### src/rtl/wb_mux_pkg.sv
// Shared definitions for the write-back source selector: handshake state
// encoding, legal source-count range and the select range check.
package wb_mux_pkg;

  typedef enum logic [1:0] {
    EMPTY = 2'd0,
    ONE   = 2'd1,
    FULL  = 2'd2
  } state_e;

  localparam int NUM_SRC_MIN = 2;
  localparam int NUM_SRC_MAX = 16;

  function automatic logic sel_in_range(input int sel, input int num_src);
    return (sel < num_src);
  endfunction

endpackage

### src/rtl/wb_skid_reg.sv
// Two-entry skid register with valid/ready on both sides. The upstream ready
// is decoded from state only, so there is no combinational path from downstream.
module wb_skid_reg
  import wb_mux_pkg::*;
#(
  parameter int W = 8
) (
  input  logic         clk,
  input  logic         rst_n,
  input  logic         i_in_valid,
  output logic         o_in_ready,
  input  logic [W-1:0] i_in_data,
  output logic         o_out_valid,
  input  logic         i_out_ready,
  output logic [W-1:0] o_out_data
);

  state_e       r_state;
  state_e       w_state_nxt;
  logic         w_acc;
  logic         w_xfer;
  logic         w_load_main;
  logic         w_load_skid;
  logic         w_main_from_skid;
  logic [W-1:0] r_main;
  logic [W-1:0] r_skid;

  always_ff @(posedge clk or negedge rst_n) begin
    if (!rst_n) begin
      r_state <= EMPTY;
    end else begin
      r_state <= w_state_nxt;
    end
  end

  always_comb begin
    w_state_nxt = r_state;
    unique case (r_state)
      EMPTY: if (w_acc) w_state_nxt = ONE;
      ONE: begin
        if (w_acc && !w_xfer)      w_state_nxt = FULL;
        else if (!w_acc && w_xfer) w_state_nxt = EMPTY;
      end
      FULL:    if (w_xfer) w_state_nxt = ONE;
      default: w_state_nxt = EMPTY;
    endcase
  end

  // Main always drives the outputs; skid only absorbs the one result that
  // arrives while main is stalled.
  always_comb begin
    o_in_ready       = (r_state != FULL);
    o_out_valid      = (r_state != EMPTY);
    w_acc            = i_in_valid && (r_state != FULL);
    w_xfer           = i_out_ready && (r_state != EMPTY);
    w_load_main      = 1'b0;
    w_load_skid      = 1'b0;
    w_main_from_skid = 1'b0;
    unique case (r_state)
      EMPTY:   w_load_main      = w_acc;
      ONE: begin
        w_load_main = w_acc && w_xfer;
        w_load_skid = w_acc && !w_xfer;
      end
      FULL:    w_main_from_skid = w_xfer;
      default: ;
    endcase
  end

  always_ff @(posedge clk or negedge rst_n) begin
    if (!rst_n) begin
      r_main <= '0;
      r_skid <= '0;
    end else begin
      if (w_load_main)           r_main <= i_in_data;
      else if (w_main_from_skid) r_main <= r_skid;
      if (w_load_skid)           r_skid <= i_in_data;
    end
  end

  assign o_out_data = r_main;

endmodule

### src/rtl/wb_src_mux.sv
// Write-back source selector: picks one of NUM_SRC buses at accept, flags
// out-of-range selects in a sticky error bit and delivers through a skid stage.
module wb_src_mux
  import wb_mux_pkg::*;
#(
  parameter int DATA_W  = 8,
  parameter int NUM_SRC = 3,
  parameter int SEL_W   = $clog2(NUM_SRC)
) (
  input  logic                      clk,
  input  logic                      rst_n,
  input  logic                      in_valid,
  output logic                      in_ready,
  input  logic [SEL_W-1:0]          in_sel,
  input  logic [NUM_SRC*DATA_W-1:0] in_data,
  output logic                      out_valid,
  input  logic                      out_ready,
  output logic [DATA_W-1:0]         out_data,
  output logic [SEL_W-1:0]          out_src,
  output logic                      err_sel,
  input  logic                      err_clr
);

  localparam int PL_W = DATA_W + SEL_W;

  if (NUM_SRC < NUM_SRC_MIN || NUM_SRC > NUM_SRC_MAX) begin : g_bad_num_src
    $error("wb_src_mux: NUM_SRC out of legal range");
  end

  logic              w_in_range;
  logic              w_accept;
  logic [DATA_W-1:0] w_sel_data;
  logic [PL_W-1:0]   w_out_payload;
  logic              r_err_sel;

  // Unmatched selects fall through to zero data.
  always_comb begin
    w_sel_data = '0;
    for (int k = 0; k < NUM_SRC; k++) begin
      if (in_sel == SEL_W'(k)) w_sel_data = in_data[k*DATA_W +: DATA_W];
    end
  end

  assign w_in_range = sel_in_range(32'(in_sel), NUM_SRC);
  assign w_accept   = in_valid && in_ready;

  // Set takes priority over clear so an error in the clearing cycle is kept.
  always_ff @(posedge clk or negedge rst_n) begin
    if (!rst_n) begin
      r_err_sel <= 1'b0;
    end else if (w_accept && !w_in_range) begin
      r_err_sel <= 1'b1;
    end else if (err_clr) begin
      r_err_sel <= 1'b0;
    end
  end

  wb_skid_reg #(
    .W (PL_W)
  ) u_skid (
    .clk         (clk),
    .rst_n       (rst_n),
    .i_in_valid  (in_valid),
    .o_in_ready  (in_ready),
    .i_in_data   ({w_sel_data, in_sel}),
    .o_out_valid (out_valid),
    .i_out_ready (out_ready),
    .o_out_data  (w_out_payload)
  );

  assign out_data = w_out_payload[PL_W-1 -: DATA_W];
  assign out_src  = w_out_payload[SEL_W-1:0];
  assign err_sel  = r_err_sel;

endmodule

### config.mk
export PLATFORM = ihp-sg13g2
export DESIGN_NAME = wb_src_mux
export DESIGN_NICKNAME = d
export VERILOG_FILES = /design/src/rtl/wb_mux_pkg.sv /design/src/rtl/wb_skid_reg.sv /design/src/rtl/wb_src_mux.sv
export SDC_FILE = /design/constraint.sdc
export NUM_CORES = 1
export LEC_CHECK = 0
export BUFFER_PORTS_ARGS = -buffer_cell sg13g2_buf_2
export CAP_MARGIN = 0
export CORE_MARGIN = 20
export CORE_UTILIZATION = 47
export DETAILED_ROUTE_END_ITERATION = 10
export GPL_TIMING_DRIVEN = 0
export HOLD_SLACK_MARGIN = 0.1
export PLACE_DENSITY_LB_ADDON = 0.2
export SETUP_SLACK_MARGIN = 0.05
export SLEW_MARGIN = 20
export SYNTH_ARGS = -nofsm -noshare
export SYNTH_HDL_FRONTEND = slang
export SYNTH_SLANG_ARGS = --single-unit
### constraint.sdc
create_clock -name clk -period 1.2 [get_ports clk]
set_input_delay 0.36 -clock clk [delete_from_list [all_inputs] [get_ports clk]]
set_output_delay 0.36 -clock clk [all_outputs]
set_load 0.05 [all_outputs]
Word level (Yosys, flattened, before mapping):

Index checks and enable logic that the tools add are counted.
Widths: inputs -> output; s select.

* magnitude comparators: 1
* equality and inequality tests: 8
* mux-type cells: 15
* reduce and logical (&&, ||, !) cells: 15

Operators by type and width (count)
* $mux 8: 3
* $mux 10: 2
* $mux 2: 4
* $logic_and 1x1->1: 6
* $pmux 2 s3: 1
* $reduce_bool 2->1: 3
* $eq 2x1->1 const B: 2
* $eq 2x2->1 const B: 2
* $logic_not 2->1: 2
* $mux 1: 4
* $ne 2x1->1 const B: 2
* $logic_not 1->1: 3
* $ne 3x1->1 const B: 1
* $reduce_and 3->1: 1
* $lt 2x2->1 const B: 1
* $ne 2x2->1 const B: 1
* $pmux 1 s2: 1

* register bits after elaboration: 23
* input bits: 31
* output and inout bits: 13
* word-level logic and storage cells: 43

Depth between registers and ports, before layout:

Gate-level depths: netlist of the first run.

* depth in word-level cells: 7
* depth in mapped cells: 5
* depth with buffers taken out: 3

Cells and area by module:

Synthesis of the first run repeated with hierarchy kept, for this count alone.

* cells, all modules: 97
* area, all modules: 2335.1 um^2

Modules (own cells, without submodules)
* wb_skid_reg: times used 1, cells an instance 66, area each 1785.4 um^2
* wb_src_mux: times used 1, cells an instance 31, area each 549.8 um^2

Least setup slack after synthesis of the first run:

No wires, ideal clock.

* path kind: input to register
* start: input in_sel[0]
* end: register u_skid.r_main[2] (netlist: u_skid.o_out_data[2])
* setup time: 122 ps
* arrival: 843 ps
* setup slack: 235 ps
* stages on the path: 3
* cell sequence: buf_1 mux2_1 mux2_1

* word-level cells in the longest chain between the ends: 5

Ends and longest elaborated chain
* from (decl): RTL line wb_src_mux.sv:14 `input logic [SEL_W-1:0] in_sel,`
* $logic_not 2->1: RTL line wb_src_mux.sv:40 `if (in_sel == SEL_W'(k)) w_sel_data = in_data[k*DATA_W +: DATA_W];`
* $mux 8 (2 in a row): RTL line wb_src_mux.sv:40
* $mux 8 *: RTL line wb_src_mux.sv:40
* $mux 10 *: RTL line wb_skid_reg.sv:75 `if (w_load_main) r_main <= i_in_data;`
* to (signal assigned): RTL line wb_skid_reg.sv:75
* to (signal assigned): RTL line wb_skid_reg.sv:76 `else if (w_main_from_skid) r_main <= r_skid;`
* to (decl): RTL line wb_skid_reg.sv:25 `logic [W-1:0] r_main;`

Every way passes the cells marked *; elsewhere a longest branch is shown, timed or not.
A chain may end at the register's enable or synchronous reset.

Worst setup path in the final report of the first run:

* start: register u_skid.r_state[0]
* end: register u_skid.r_skid[4]

* word-level cells in the longest chain between the ends: 5

Ends and longest elaborated chain
* from (decl): RTL line wb_skid_reg.sv:18 `state_e r_state;`
* from (signal assigned): RTL line wb_skid_reg.sv:32 `r_state <= w_state_nxt;`
* $reduce_bool 2->1: RTL line wb_skid_reg.sv:55 `w_xfer = i_out_ready && (r_state != EMPTY);`
* $logic_and 1x1->1: RTL line wb_skid_reg.sv:55
* $logic_not 1->1: RTL line wb_skid_reg.sv:63 `w_load_skid = w_acc && !w_xfer;`
* $logic_and 1x1->1: RTL line wb_skid_reg.sv:63
* $mux 1 *: RTL line wb_skid_reg.sv:59 `unique case (r_state)`
* to (signal assigned): RTL line wb_skid_reg.sv:77 `if (w_load_skid) r_skid <= i_in_data;`
* to (decl): RTL line wb_skid_reg.sv:26 `logic [W-1:0] r_skid;`

Marked as above.

==> key figures, run 1 <==
Outcome
  • Status: complete, no violations

Timing
  • Slew @ Worst Pin: 0.247 ns
  • Clk_skew: 0.00726 ns
  • Period utilization: 0.913
  • Slew headroom: 0.901
  • Final Setup Violations: 0
  • Final WS setup: 0.105 ns
  • Fmax: approximately 0.91 GHz
  • Final hold viol count: 0
  • RSZ-0062 raised after global routing: no
  • Tmin final: approximately 1.1 ns
  • Post-route setup TNS: 0 ns
  • Max-slew violations: 0
  • Pins over their fanout limit: 0

Yosys
  • Synth area leader: dfrbpq_1
  • Synth Register Bits: 23
  • Syn Inst Count: just under 100
  • Synth warn: 1
  • Cell area after synthesis: 2260 um2
  • Post-synthesis area per instance: 23.3 um2
  • Most used DFF post-synth: dfrbpq_1
  • Synth top area cells: dfrbpq_1 50%, mux2_1 36%, nor2b_1 4.0%
  • Share of the synthesized area in the top cell type: 0.498
  • Synthesized net count: 128
  • Synth unique cells: 18
  • Register area share after synthesis: 0.498

Global routing
  • Vias in the first global route: 1008
  • Grt ovf: 0
  • Total global-route track usage: 0.0551
  • Initial antenna violation count: 0
  • First-pass GRT wire length: 7100 um
  • Pin count of the biggest net entering global routing: 9

Run
  • Max Cap Viol: 0

Worst setup path
  • CP peak stage delay: 0.22 ns
  • Critical Path Sink Type: register
  • CP bufs+invs: 2
  • CP startpoint kind: register
  • CP cell instances: nor2b_1, and2_1, buf_8, buf_2, mux2_1
  • CP Max Fanout: 8
  • Type of the worst setup path: register to register
  • Crit-path slowest cell: dfrbpq_1
  • Worst Path Required: approximately 1.3 ns
  • CP top delay family: simple AND/OR/NAND/NOR gates
  • Crit path DAT: 1.18 ns

Power and ir drop
  • Maximum vdd drop: between 5 and 6 mV
  • Leakage power: around 130 nW
  • Design Power: 0.00259 W
  • Power Dens Cells: 932 nW/um2

Clock tree
  • Clk buf depth: 2
  • Root Driver: buf_2
  • Reg clk slew, reported paths: 0.07 ns
  • Worst skew pair latency: 0.20 ns
  • # H-tree levels: 2
  • CTS tree: built
  • Clock Sinks: 23
  • Number of CTS-inserted buffers: 5

Floorplanning
  • Area of the core: 4440 um2
  • Die area: 12000 um2
  • # rows: 17
  • I/O pin count: 44
  • Die X: 109 um
  • Die Ht: between 100 and 150 um
  • Well-Tap Cells: 0
  • Initial Util: 0.509

Drt
  • DRT Pass-1 Iters: 4
  • Routed Metal2 length: 2540 um
  • Residual DRC: 0
  • WL Metal4: roughly 10 um
  • Routed Antenna Nets: 0
  • Vias per cell: around 5.5
  • Metal3 wire len: 1990 um
  • DR iter-0 viols: 57
  • Detailed Route WL: 4550 um
  • DR WL/cell: 29.3 um
  • Via count: roughly 860

Finish
  • Share of layout cells above drive strength 1: 0.381
  • Ant. Diodes: 0
  • Layout Nets: 187
  • P&R area growth vs syn: 22.7%
  • Post-Layout Inst Area: 2780 um2
  • Non-Filler Instances: about 160

Placed design
  • Placed cell area: ~2700 um2
  • Input/output buffers: 42
  • Post-DP HPWL: 3630 um
  • Gpl congestion: approximately 0.54
  • Placed cell count: 149
  • DP Worst Slack: -0.240 ns

Min path
  • Worst min path class: input pin to register
-- final cells by class --
| type | count | area (um2) |
|---|---|---|
| fillers | 215 | 1670 |
| flip-flops and latches | 23 | 1130 |
| multi-input cells | 67 | 1040 |
| repair buffers | 52 | 463 |
| plain buffers | 6 | 92.5 |
| clock buffers | 5 | 45.4 |
| clock inverters | 1 | 5.44 |
| inverters | 1 | 5.44 |
-- flip-flops by register name, indices dropped and copies added, names as in the netlist --
name	count
u_skid.r_skid	10
err_sel	1
u_skid.r_state	2
u_skid.o_out_data	10
-- logic make-up (layout without fill, tap and decap cells) --
family / after synthesis / in the layout / synth area share
DFF: 23 / 23 / 0.498
muxes: 46 / 46 / 0.370
buffers and inverters: 7 / 65 / 0.0433
and+or+nand+nor: 18 / 18 / 0.0746
xor gates and xnor gates: 1 / 1 / 0.00642
AOI/OAI and AO/OA: 2 / 2 / 0.00802
-- layer usage --
metal / global-route usage / share of wire / vias to the layer above
Metal5: 0 / 0 / -
Metal4: 0 / 0.0022 / 0
Metal3: 0.0866 / 0.44 / 2
Metal2: 0.141 / 0.56 / 384
Metal1: - / - / 473
-- synthesized netlist by cell type (all sizes together) (2+ instances only) --
master / n
nand2b: 2
or2: 2
nor2b: 10
buf: 6
mux2: 46
dfrbpq: 23
o21ai: 2
-- timing repair --
item | in CTS | in global routing
gates resized for setup | 3 | 2
hold endpoints to repair | 0 | 0
endpoints found under the setup margin | 16 | 12
pin swaps | 0 | 0
hold buffers | 0 | 0
setup buffers | 0 | 0
-- stage by stage --
step | hold slack [ns] | util
detailed placement | 0.281 | 0.612
global placement | 0.278 | 0.595
floorplan | 0.294 | -
CTS | 0.279 | 0.624
finish | 0.289 | 0.625
global route | 0.278 | 0.625
-- layout by cell type (no fill, tap or decap) --
cell type  synthesis  layout
nand3b_1           1       1
and2_1             1       1
nor2b_1           10      10
nor2_1             1       1
nand4_1            1       1
mux2_1            45      45
or2_1              1       1
inv_1              1       2
buf_8              2       2
mux2_2             1       1
buf_1              1       6
buf_2              1      53
buf_4              2       2
dfrbpq_1          23      23
nand2b_1           2       2
or2_2              1       1
o21ai_1            2       2
xnor2_1            1       1
-- report_power, final --
part           switching, W  total [W]  internal, W
clock              0.000153   0.000239    0.0000858
sequential        0.0000995    0.00154      0.00144
combinational      0.000405   0.000807     0.000402
total              0.000658    0.00259      0.00193
-- worst paths after layout --
| kind | startpoint | end | slack, ns | cells past startpoint |
|---|---|---|---|---|
| setup / recovery | u_skid.r_state[0]$_DFFE_PN0P_ | u_skid.r_skid[4]$_DFFE_PN0P_ | 0.10 | 5 |
| hold / removal | err_clr | err_sel$_DFFE_PN0P_ | 0.29 | 2 |
| setup reg to reg | u_skid.r_state[0]$_DFFE_PN0P_ | u_skid.r_skid[4]$_DFFE_PN0P_ | 0.10 | 5 |
| hold reg to reg | err_sel$_DFFE_PN0P_ | err_sel$_DFFE_PN0P_ | 0.30 | 2 |
| max in group asynchronous | rst_n | u_skid.r_skid[1]$_DFFE_PN0P_ | 0.43 | 3 |
| min in group asynchronous | rst_n | u_skid.r_state[0]$_DFFE_PN0P_ | 0.46 | 2 |
Power figures use the tool's default switching activity.
==> inputs of run 2 (changes only) <==
Settings changed: CTS_BUF_LIST from default to sg13g2_buf_8 sg13g2_buf_16.
==> key figures, run 2 (synthesis results as in run 1) <==
Floorplanning
  • Area of the core: 4440 um2
  • Initial Util: 0.509
  • Die area: 12000 um2
  • Die X: approximately 110 um
  • Die Ht: ~110 um
  • I/O pin count: 44
  • # rows: 17
  • Well-Tap Cells: 0

Worst setup path
  • CP Max Fanout: 8
  • Worst flop-to-flop path endpoint: u_skid.r_skid[4]$_DFFE_PN0P_
  • Worst R2R Setup Slack: 0.12 ns
  • Worst reg-to-reg path cell count: 5
  • Crit path DAT: 1.14 ns
  • Type of the worst setup path: input pin to register
  • CP startpoint kind: input pin
  • Critical Path Sink Type: register
  • Worst Path Required: ~1.2 ns
  • Reg2Reg Launch Point: u_skid.r_state[0]$_DFFE_PN0P_

Clock tree
  • Number of CTS-inserted buffers: 5
  • CTS tree: built
  • Clock Sinks: 23
  • Cts hold-fix bufs: 0
  • Root Driver: buf_8
  • Clk buf depth: 2
  • Reg clk slew, reported paths: 0.03 ns
  • Worst skew pair latency: 0.14 ns
  • Setup bufs post-CTS: 0
  • Post_cts resized: 5
  • # H-tree levels: 2

Timing
  • Tmin final: 1.12 ns
  • Pins over their fanout limit: 0
  • Final hold slack: 0.288 ns
  • Max-slew violations: 0
  • Slew @ Worst Pin: approximately 0.24 ns
  • Final Setup Violations: 0
  • Period utilization: 0.932
  • Slew headroom: 0.902
  • Fmax: 0.894 GHz
  • RSZ-0062 raised after global routing: no
  • Clk_skew: 0.00174 ns
  • Final hold viol count: 0

Drt
  • Routed Metal2 length: 2580 um
  • Routed Antenna Nets: 0
  • Metal3 wire len: approximately 2000 um
  • Residual DRC: 0
  • Detailed Route WL: 4580 um
  • DR iter-0 viols: 53
  • Via count: 865
  • DR WL/cell: 29.6 um
  • Vias per cell: 5.58
  • DRT Pass-1 Iters: 4
  • WL Metal4: 20 um

Global routing
  • Vias in the first global route: 1009
  • First-pass GRT wire length: about 7100 um
  • Initial antenna violation count: 0
  • Total global-route track usage: 0.0552
  • Grt ovf: 0
  • Pin count of the biggest net entering global routing: 9

Placed design
  • Post-DP HPWL: 3630 um
  • Gpl congestion: 0.542
  • Placed cell count: roughly 150
  • Input/output buffers: 42

Power and ir drop
  • Maximum vdd drop: 2.43 mV
  • Power Dens Cells: 999 nW/um2
  • Leakage power: 123 nW

Finish
  • FF/Latch Area: 1130 um2
  • Share of layout cells above drive strength 1: 0.387
  • Non-Filler Instances: approximately 160
  • Ant. Diodes: 0
  • Layout Nets: between 150 and 200
  • P&R area growth vs syn: 26.2%
  • Fillers: 210
  • Most frequent cells in the layout: 48 x buf_2, 45 x mux2_1, 23 x dfrbpq_1
  • Multi-input gate area in the final layout: about 1000 um2
  • Commonest non-fill, non-tap cell in the layout: buf_2

Run
  • Max Cap Viol: 0

Min path
  • Worst min path class: register to register
  • Hold path cells: 2
  • Hold Path Sink: err_sel$_DFFE_PN0P_
  • Hold path start: err_sel$_DFFE_PN0P_

Outcome
  • Status: complete, no violations
## run 2: how the worst max path moves through the flow
stage / from / end / slack (ns) / cells after the start
6_report: out_ready / u_skid.r_skid[4]$_DFFE_PN0P_ / 0.08 / 6
5_1_grt: out_ready / u_skid.r_skid[5]$_DFFE_PN0P_ / 0.05 / 6
4_1_cts: in_sel[0] / u_skid.o_out_data[8]$_DFFE_PN0P_ / 0.09 / 5
3_5_place_dp: in_sel[1] / u_skid.r_skid[6]$_DFFE_PN0P_ / -0.24 / 7
3_3_place_gp: in_sel[0] / u_skid.r_skid[6]$_DFFE_PN0P_ / 0.04 / 4
2_1_floorplan: in_sel[0] / u_skid.o_out_data[2]$_DFFE_PN0P_ / 0.23 / 3
## run 2: per-layer routing
layer   part of all wire  global-route usage  vias to the layer above
Metal1                 -                   -                      475
Metal2              0.56               0.141                      386
Metal3              0.43              0.0863                        4
Metal4            0.0044                   0                        0
Metal5                 0                   0                        -
## run 2: report_power, final
| group | internal [W] | switching (W) | total, W |
|---|---|---|---|
| Combinational | 0.000403 | 0.000406 | 0.000809 |
| Clock | 0.000309 | 0.000182 | 0.000491 |
| Sequential | 0.00145 | 0.000102 | 0.00155 |
| Total | 0.00216 | 0.000690 | 0.00285 |
## run 2: area by class of cell
cell class              instances  area share
repair buffers                 52       0.165
plain buffers                   6      0.0324
flip-flops and latches         23       0.395
multi-input cells              67       0.363
clock buffers                   5      0.0413
clock inverters                 1     0.00191
inverters                       1     0.00191
## run 2: metrics by stage
stage / setup slack (ns) / setup TNS (ns) / total power (W) / area (um2) / util
6_report: 0.0820 / 0 / 0.00285 / 2860 / 0.643
5_1_grt: 0.0528 / 0 / 0.00297 / 2860 / 0.643
4_1_cts: 0.0887 / 0 / 0.00287 / 2850 / 0.641
3_5_place_dp: -0.240 / -3.53 / 0.00237 / 2720 / 0.612
3_3_place_gp: 0.0449 / 0 / 0.00234 / 2640 / 0.595
2_1_floorplan: 0.235 / 0 / 0.00213 / 2260 / -
## run 2: worst max-delay path, cell delays in order
cell and delay, ns:
buf_2 0.07, nor2b_1 0.12, and2_1 0.16, buf_8 0.09
buf_2 0.16, mux2_1 0.19
==> inputs of run 3 (changes only) <==
Settings changed: BUFFER_PORTS_ARGS -buffer_cell sg13g2_buf_2 to -buffer_cell sg13g2_buf_4, SLEW_MARGIN 20 to default.
==> key figures, run 3 (synthesis results as in run 1) <==
Timing
  • Pins over their fanout limit: 0
  • Final hold viol count: 0
  • Slew @ Worst Pin: between 0.2 and 0.25 ns
  • Max-slew violations: 0
  • RSZ-0062 raised after global routing: no
  • Period utilization: 0.926
  • Slew headroom: 0.908
  • Tmin final: 1.11 ns
  • Fmax: about 0.90 GHz
  • Clk_skew: between 0.0015 and 0.002 ns
  • Final hold slack: 0.291 ns
  • Final WS setup: 0.0890 ns
  • Final Setup Violations: 0

Drt
  • Routed Metal2 length: 2640 um
  • DR WL/cell: slightly below 30 um
  • Residual DRC: 0
  • Via count: 853
  • WL Metal4: 40 um
  • DR iter-0 viols: 26
  • Metal3 wire len: between 1500 and 2000 um
  • DR top layer: Metal4
  • Routed Antenna Nets: 0
  • DRT Pass-1 Iters: 4
  • Vias per cell: 5.50
  • Detailed Route WL: approximately 4600 um

Clock tree
  • CTS tree: built
  • Reg clk slew, reported paths: roughly 0.03 ns
  • Cts hold-fix bufs: 0
  • Root Driver: buf_8
  • Number of CTS-inserted buffers: 5
  • Clock Sinks: 23
  • Worst skew pair latency: 0.14 ns
  • Clk buf depth: 2
  • # H-tree levels: 2

Global routing
  • Total global-route track usage: 0.0544
  • Initial antenna violation count: 0
  • Vias in the first global route: between 900 and 1000
  • Pin count of the biggest net entering global routing: 9
  • Grt ovf: 0
  • First-pass GRT wire length: 6960 um

Worst setup path
  • Crit path DAT: 1.13 ns
  • Worst Path Required: 1.22 ns
  • CP startpoint kind: input pin
  • Worst flop-to-flop path endpoint: u_skid.r_skid[5]$_DFFE_PN0P_
  • Reg2Reg Launch Point: u_skid.r_state[0]$_DFFE_PN0P_
  • CP Max Fanout: 8
  • Crit-path slowest cell: mux2_1
  • Worst reg-to-reg path cell count: 5
  • CP cell instances: buf_4, nor2b_1, and2_1, buf_8, buf_2, mux2_1
  • Critical Path Sink Type: register
  • CP bufs+invs: 3
  • CP top delay family: buffers and inverters
  • Worst R2R Setup Slack: 0.13 ns
  • Type of the worst setup path: input pin to register
  • CP peak stage delay: between 0.15 and 0.2 ns

Run
  • Max Cap Viol: 0

Floorplanning
  • Die area: 12000 um2
  • Area of the core: about 4400 um2
  • Well-Tap Cells: 0
  • Die Ht: 109 um
  • Die X: 109 um
  • # rows: 17
  • I/O pin count: 44
  • Initial Util: 0.509

Finish
  • Most frequent cells in the layout: 45 x mux2_1, 45 x buf_4, 23 x dfrbpq_1
  • P&R area growth vs syn: 36.2%
  • Non-Filler Instances: 155
  • Share of layout cells above drive strength 1: 0.381
  • Ant. Diodes: 0
  • Layout Nets: approximately 190
  • Fillers: 200

Outcome
  • Status: complete, no violations

Power and ir drop
  • Leakage power: 113 nW
  • Power Dens Cells: 951 nW/um2
  • Maximum vdd drop: 4.96 mV

Min path
  • Hold Path Sink: err_sel$_DFFE_PN0P_
  • Worst min path class: register to register
  • Hold path start: err_sel$_DFFE_PN0P_
  • Hold path cells: 2

Placed design
  • Placed cell count: ~150
  • Input/output buffers: 42
  • DP Worst Slack: -0.222 ns
  • Gpl congestion: 0.543
  • Post-DP HPWL: 3730 um
-- run 3: cell types whose count changed in the layout (fill, tap and decap cells not counted) --
| cell | delta |
|---|---|
| buf_2 | -43 |
| buf_1 | +1 |
| buf_4 | +42 |
-- run 3: area by class of cell --
cell class | instances | area, um2 | share of cell area
clock buffer | 5 | 118 | 0.0383
inverter | 1 | 5.44 | 0.00177
sequential | 23 | 1130 | 0.366
clock inverter | 1 | 5.44 | 0.00177
timing repair buffer | 52 | 697 | 0.226
buffer | 6 | 92.5 | 0.0300
multi-input combinational | 67 | 1040 | 0.337
-- run 3: worst max path at each step --
stage,startpoint,endpoint,slack [ns],cells after the start
finish,in_valid,u_skid.r_skid[5]$_DFFE_PN0P_,0.09,6
detailed placement,in_sel[1],u_skid.o_out_data[6]$_DFFE_PN0P_,-0.22,7
CTS,in_valid,u_skid.r_skid[5]$_DFFE_PN0P_,0.09,6
global route,in_sel[0],u_skid.o_out_data[5]$_DFFE_PN0P_,0.06,5
global placement,in_sel[0],u_skid.r_skid[6]$_DFFE_PN0P_,0.04,4
floorplan,in_sel[0],u_skid.o_out_data[2]$_DFFE_PN0P_,0.23,3
-- run 3: timing repair --
| item | CTS | global route |
|---|---|---|
| setup endpoints to repair | 16 | 5 |
| setup buffers | 0 | 0 |
| resized for setup | 5 | 1 |
| pin swaps | 0 | 0 |
-- run 3: where the power goes --
part	switching, W	internal [W]
clock	0.000177	0.000309
sequential	0.000107	0.00145
combinational	0.000408	0.000481
-- run 3: worst reg2reg max path: cells and delay by family (launching register included) --
family,cells,stage delay (ns)
flip-flops,1,0.20
multiplexers,1,0.19
buffers and inverters,2,0.24
AND/OR/NAND/NOR,2,0.31
-- run 3: layer usage --
metal / vias up / global-route usage
Metal1: 475 / -
Metal2: 369 / 0.145
Metal5: - / 0
Metal3: 9 / 0.0807
Metal4: 0 / 0
-- run 3: metrics by stage --
stage                     cell area (um2)  total power (W)  utilization  TNS, ns
final                                3080          0.00293        0.694        0
after global routing                 3080          0.00304        0.694        0
after CTS                            3080          0.00295        0.693        0
after detailed placement             2940          0.00246        0.663    -3.35
after global placement               2870          0.00242        0.647        0
after floorplan                      2260          0.00213            -        0
